--- src/rtl/vga_sync_gen_if.sv ---
// Raster timing bundle: pixel coordinates plus sync/blanking strobes.
// The generator drives it and the tile/font logic consumes it.
interface vga_sync_gen_if;
    logic       pixel_tick;
    logic [9:0] Qh;
    logic [9:0] Qv;
    logic       hsync;
    logic       vsync;
    logic       video_on;
    logic       fin_linea;
    logic       fin_cuadro;

    modport master (
        output pixel_tick, Qh, Qv,
        output hsync, vsync, video_on,
        output fin_linea, fin_cuadro
    );

    modport slave (
        input pixel_tick, Qh, Qv,
        input hsync, vsync, video_on,
        input fin_linea, fin_cuadro
    );
endinterface

--- src/rtl/vga_sync_gen.sv ---
// VGA raster timing generator: pixel-rate divider, H/V counters and
// registered sync/blanking outputs aligned with the coordinates.
module vga_sync_gen #(
    parameter int DIV       = 4,
    parameter int H_VISIBLE = 640,
    parameter int H_FRONT   = 16,
    parameter int H_SYNC    = 96,
    parameter int H_BACK    = 48,
    parameter int V_VISIBLE = 480,
    parameter int V_FRONT   = 10,
    parameter int V_SYNC    = 2,
    parameter int V_BACK    = 33,
    parameter bit SYNC_POL  = 1'b0
) (
    input  logic           reloj,
    input  logic           reset,
    vga_sync_gen_if.master vga
);
    localparam int H_TOTAL = H_VISIBLE + H_FRONT + H_SYNC + H_BACK;
    localparam int V_TOTAL = V_VISIBLE + V_FRONT + V_SYNC + V_BACK;
    localparam int DW      = (DIV > 1) ? $clog2(DIV) : 1;

    localparam logic [DW-1:0] DIV_LAST = DW'(DIV - 1);
    localparam logic [9:0] H_LAST  = 10'(H_TOTAL - 1);
    localparam logic [9:0] V_LAST  = 10'(V_TOTAL - 1);
    localparam logic [9:0] H_VIS   = 10'(H_VISIBLE);
    localparam logic [9:0] V_VIS   = 10'(V_VISIBLE);
    localparam logic [9:0] HS_BEG  = 10'(H_VISIBLE + H_FRONT);
    localparam logic [9:0] HS_END  = 10'(H_VISIBLE + H_FRONT + H_SYNC);
    localparam logic [9:0] VS_BEG  = 10'(V_VISIBLE + V_FRONT);
    localparam logic [9:0] VS_END  = 10'(V_VISIBLE + V_FRONT + V_SYNC);

    logic [DW-1:0] div_cnt;
    logic          tick;
    logic [9:0]    qh;
    logic [9:0]    qv;
    logic [9:0]    qh_next;
    logic [9:0]    qv_next;
    logic          h_wrap;
    logic          hsync_q;
    logic          vsync_q;
    logic          video_q;

    always_ff @(posedge reloj or negedge reset) begin
        if (!reset) begin
            div_cnt <= '0;
        end else if (div_cnt == DIV_LAST) begin
            div_cnt <= '0;
        end else begin
            div_cnt <= div_cnt + 1'b1;
        end
    end

    assign tick   = (div_cnt == DIV_LAST);
    assign h_wrap = tick && (qh == H_LAST);

    always_comb begin
        qh_next = qh;
        qv_next = qv;
        if (tick) begin
            qh_next = h_wrap ? 10'd0 : qh + 10'd1;
            if (h_wrap) begin
                qv_next = (qv == V_LAST) ? 10'd0 : qv + 10'd1;
            end
        end
    end

    // Strobes are computed from the next coordinates so they change on
    // the very edge the counters do (zero skew against Qh/Qv).
    always_ff @(posedge reloj or negedge reset) begin
        if (!reset) begin
            qh      <= '0;
            qv      <= '0;
            hsync_q <= ~SYNC_POL;
            vsync_q <= ~SYNC_POL;
            video_q <= 1'b1;
        end else begin
            qh      <= qh_next;
            qv      <= qv_next;
            hsync_q <= (qh_next >= HS_BEG && qh_next < HS_END)
                     ? SYNC_POL : ~SYNC_POL;
            vsync_q <= (qv_next >= VS_BEG && qv_next < VS_END)
                     ? SYNC_POL : ~SYNC_POL;
            video_q <= (qh_next < H_VIS) && (qv_next < V_VIS);
        end
    end

    assign vga.pixel_tick = tick;
    assign vga.Qh         = qh;
    assign vga.Qv         = qv;
    assign vga.hsync      = hsync_q;
    assign vga.vsync      = vsync_q;
    assign vga.video_on   = video_q;
    assign vga.fin_linea  = h_wrap;
    assign vga.fin_cuadro = h_wrap && (qv == V_LAST);
endmodule

--- src/flat_wrapper.sv ---
// flat-port wrapper written by rule: the top's interface ports become plain ports
module vga_sync_gen_flat 
#(
    parameter int DIV       = 4,
    parameter int H_VISIBLE = 640,
    parameter int H_FRONT   = 16,
    parameter int H_SYNC    = 96,
    parameter int H_BACK    = 48,
    parameter int V_VISIBLE = 480,
    parameter int V_FRONT   = 10,
    parameter int V_SYNC    = 2,
    parameter int V_BACK    = 33,
    parameter bit SYNC_POL  = 1'b0
)
  (reloj, reset, vga_pixel_tick, vga_Qh, vga_Qv, vga_hsync, vga_vsync, vga_video_on, vga_fin_linea, vga_fin_cuadro);
  vga_sync_gen_if vga_i ();
  input  logic reloj;
  input  logic reset;
  output wire logic [$bits(vga_i.pixel_tick)-1:0] vga_pixel_tick;
  output wire logic [$bits(vga_i.Qh)-1:0] vga_Qh;
  output wire logic [$bits(vga_i.Qv)-1:0] vga_Qv;
  output wire logic [$bits(vga_i.hsync)-1:0] vga_hsync;
  output wire logic [$bits(vga_i.vsync)-1:0] vga_vsync;
  output wire logic [$bits(vga_i.video_on)-1:0] vga_video_on;
  output wire logic [$bits(vga_i.fin_linea)-1:0] vga_fin_linea;
  output wire logic [$bits(vga_i.fin_cuadro)-1:0] vga_fin_cuadro;
  assign vga_pixel_tick = vga_i.pixel_tick;
  assign vga_Qh = vga_i.Qh;
  assign vga_Qv = vga_i.Qv;
  assign vga_hsync = vga_i.hsync;
  assign vga_vsync = vga_i.vsync;
  assign vga_video_on = vga_i.video_on;
  assign vga_fin_linea = vga_i.fin_linea;
  assign vga_fin_cuadro = vga_i.fin_cuadro;
  vga_sync_gen #(.DIV(DIV), .H_VISIBLE(H_VISIBLE), .H_FRONT(H_FRONT), .H_SYNC(H_SYNC), .H_BACK(H_BACK), .V_VISIBLE(V_VISIBLE), .V_FRONT(V_FRONT), .V_SYNC(V_SYNC), .V_BACK(V_BACK), .SYNC_POL(SYNC_POL)) u_core (.reloj(reloj), .reset(reset), .vga(vga_i));
endmodule
--- config.mk ---
export PLATFORM = asap7
export DESIGN_NAME = vga_sync_gen_flat
export DESIGN_NICKNAME = d
export VERILOG_FILES = /design/src/rtl/vga_sync_gen_if.sv /design/src/rtl/vga_sync_gen.sv /design/src/flat_wrapper.sv
export SDC_FILE = /design/constraint.sdc
export NUM_CORES = 1
export LEC_CHECK = 0
export CAP_MARGIN = 40
export CORE_ASPECT_RATIO = 1.5
export CORE_MARGIN = 1
export CORE_UTILIZATION = 30
export CORNER = TC
export CTS_BUF_LIST = BUFx16f_ASAP7_75t_R
export DETAILED_ROUTE_END_ITERATION = 8
export DONT_BUFFER_PORTS = 1
export GPL_ROUTABILITY_DRIVEN = 0
export PLACE_DENSITY = 0.52
export SYNTH_ARGS = -nofsm -noshare
export SYNTH_HDL_FRONTEND = slang
export SYNTH_SLANG_ARGS = --single-unit
--- constraint.sdc ---
# times in ps, capacitances in fF
create_clock -name reloj -period 540 [get_ports reloj]
set_clock_uncertainty 20 [all_clocks]
set_input_delay 108 -clock reloj [delete_from_list [all_inputs] [get_ports reloj]]
set_output_delay 108 -clock reloj [all_outputs]
set_load 1 [all_outputs]
==> impl_metrics.tcl <==
set metrics [dict create \
    drt-total-wl_um 385 \
    first_global_vias 1259 \
    fin_area_um2 24.0 \
    ys_top_cells_by_area "DFFASRHQNx1 (47%), XNOR2x2 (7.1%), INVx1 (5.8%)" \
    num-fill-cells 323 \
    antenna_cells 0 \
    io_pins 28 \
    routed.top_layer "M5" \
    yosysSeqAreaShare_pct 46.9 \
    placed_area_um2 22.9 \
    viasPerCell 5.59 \
    rsz0062_at_grt "false" \
    path_delay_family "simple AND/OR/NAND/NOR gates" \
    cts_tree "built" \
    initial_core_util_pct 31.3 \
    cp-start-kind "flip-flop" \
    yosys-top-cells-count "INVx1 (27), DFFASRHQNx1 (25), XNOR2x2 (9)" \
    pwr-share-clk_pct 62.8 \
    core_um2 64.6 \
    die_h_um 12.1 \
    drc_errors 0 \
    critPathMaxFanout 8 \
    grt_first_pass_wirelength_um 634 \
    cts_setup_buffers 0 \
    syn_to_final_growth_pct 18.5 \
    port_buffers 0 \
    layout_setup_ws_ps 144 \
    path_buf_inv 1 \
    slowest_stage "OR5x2" \
    irDropWorstVdd_mv 1.31 \
    grt.total_usage_pct 4.79 \
    wl_per_cell_um 1.67 \
    die_w_um 8.70 \
    synth_cell_types 31 \
    multi_input_area_um2 9.08 \
    p_leak_uw 0.0169 \
    cpPeakStageDelay_ps 76 \
    dp_slack_ps 184 \
    layout-drive-gt1-share_pct 20.9 \
    rows 36 \
    powerDensity_nw_per_um2 3960 \
    fmax_mhz 2520 \
    dr.first_iter.drc_count 18 \
    cp-startpoint "u_core.div_cnt[1]$_DFF_PN0_" \
    async_flop_share_pct 100 \
    synth_area_per_cell_um2 0.151 \
    path_class "reg2out" \
    seqPwrFrac_pct 35.9 \
    clk_latency_ps 37 \
    synth_area_um2 20.2 \
    cts_sinks 25 \
    seqCellArea_um2 9.48 \
    cp.required_ps 412 \
    wl_m2_um 141 \
    root_buffer "BUFx16f" \
    slew_violations 0 \
    crit_arrival_ps 268 \
    first_pass_iters 3 \
    hold_viol 0 \
    reg2reg_from "u_core.div_cnt[1]$_DFF_PN0_" \
    syn-instance-count 134 \
    synth_largest_area_cell "DFFASRHQNx1" \
    switching_share_pct 23.0 \
    cts_resized 0 \
    synthFlopType "DFFASRHQNx1" \
    netlist.area_leader.share_pct 46.9 \
    cp-end-kind "output port" \
    status "finished, final reports clean" \
    grt_overflow 0 \
    timing.final.crit_share_pct 73.4 \
    ctsHtreeMaxLevel 1 \
    nets 161 \
    dp_hpwl_um 301 \
    worst_slew_pin_slew_ps 79.6 \
    path_clk_slew_ps 12 \
    hold_path.class "in2async" \
    cts_buffers 3 \
    drv_cap 0 \
    setup_violations 0 \
    die_area_um2 105 \
    combPwrFrac_pct 1.3 \
    antenna_left 0 \
    internal_power_uw 73.1 \
    cts_hold_buffers 0 \
    grt_max_degree 26 \
    wl_m4_um 29 \
    yosys_warnings 1 \
    relSlewSlack_pct 75.1 \
    yosysMostFrequentCell "INVx1" \
    clockBufferDepth 2 \
    period_needed_ps 396 \
    wl_m3_um 199 \
    via_count 1285 \
    synth-seq-cells 25 \
    final.setup.tns_ps 0 \
    p_switching_uw 21.8 \
    cp_cell_sequence "OR5x2 -> NOR3x2 -> NAND2x1 -> INVx1" \
]
## final cells by class
type	count	share of cell area, %
well taps	72	8.76
tie cells	25	4.56
inverters	27	4.93
clock buffers	3	4.02
clock inverters	1	0.243
flip-flops and latches	25	39.6
multi-input cells	77	37.9
## kinds of logic (layout without fill, tap and decap cells)
kind of cell,Yosys count,in the layout,share of synthesized area (%)
buffers and inverters,31,31,8.00
flip-flops,25,25,46.9
AND/OR/NAND/NOR,50,50,26.1
AO/OA/AOI/OAI,15,15,9.16
XOR/XNOR,12,12,9.66
other,1,25,0.216
## worst paths after layout
check / endpoint / slack (ps) / cells after the start
worst min register to register: u_core.div_cnt[0]$_DFF_PN0_ / 42 / 0
worst max-delay path: vga_fin_linea / 144 / 4
worst min-delay path: u_core.vga.vsync$_DFF_PN1_ / 25 / 0
worst max register to register: u_core.vga.vsync$_DFF_PN1_ / 188 / 5
min in group reloj: u_core.div_cnt[0]$_DFF_PN0_ / 42 / 0
max in group asynchronous: u_core.vga.hsync$_DFF_PN1_ / 453 / 0
## cells in the final DEF (no fill, tap or decap)
| master | count |
|---|---|
| OR5x2 | 1 |
| OR4x2 | 1 |
| OR2x2 | 4 |
| OAI22x1 | 1 |
| AO32x1 | 1 |
| NOR3x2 | 1 |
| AND4x1 | 1 |
| AND2x2 | 6 |
| DFFASRHQNx1 | 25 |
| XNOR2x2 | 9 |
| AND5x1 | 3 |
| AND3x1 | 2 |
| AND3x4 | 1 |
| OR3x1 | 8 |
| NAND2x1 | 2 |
| NOR3x1 | 2 |
| OAI21x1 | 3 |
| INVx1 | 27 |
| XNOR2x1 | 2 |
| OR5x1 | 4 |
| AOI211x1 | 2 |
| INVx2 | 1 |
| OR4x1 | 5 |
| OA21x2 | 4 |
| NAND3x1 | 1 |
| AO21x1 | 3 |
| NOR2x1 | 8 |
| BUFx16f | 3 |
| OA31x2 | 1 |
| TIEHIx1 | 25 |
| XOR2x2 | 1 |
## registers in the layout (all words and copies together), names as in the netlist
register	cells
u_core.vga.vsync	1
u_core.vga.hsync	1
u_core.vga.video_on	1
u_core.vga.Qv	10
u_core.div_cnt	2
u_core.vga.Qh	10
## layer usage
layer,vias to the layer above,global-route usage [%]
M1,462,-
M2,748,9.19
M3,54,10.2
M4,21,1.95
M5,0,1.98
M6,0,0
M7,-,0
## per-stage QoR
step / cells / utilization, % / hold WS (ps) / total power (µW)
after global routing: 230 / 37.1 / 24.1 / 97.4
after floorplan: 158 / - / 34.7 / 35.9
after CTS: 230 / 37.1 / 23.0 / 95.9
after global placement: 226 / 35.5 / 36.2 / 35.9
after detailed placement: 226 / 35.5 / 37.3 / 35.9
final: 230 / 37.1 / 24.7 / 94.9
## power groups by stage
stage | sequential (µW) | clock, µW | combinational [µW]
after floorplan | 34.7 | 0 | 1.19
after global placement | 34.7 | 0 | 1.19
after detailed placement | 34.7 | 0 | 1.19
after CTS | 34.1 | 60.7 | 1.19
after global routing | 34.0 | 62.1 | 1.39
final | 34.0 | 59.6 | 1.25
No activity file was read; power rests on OpenSTA's default activity.
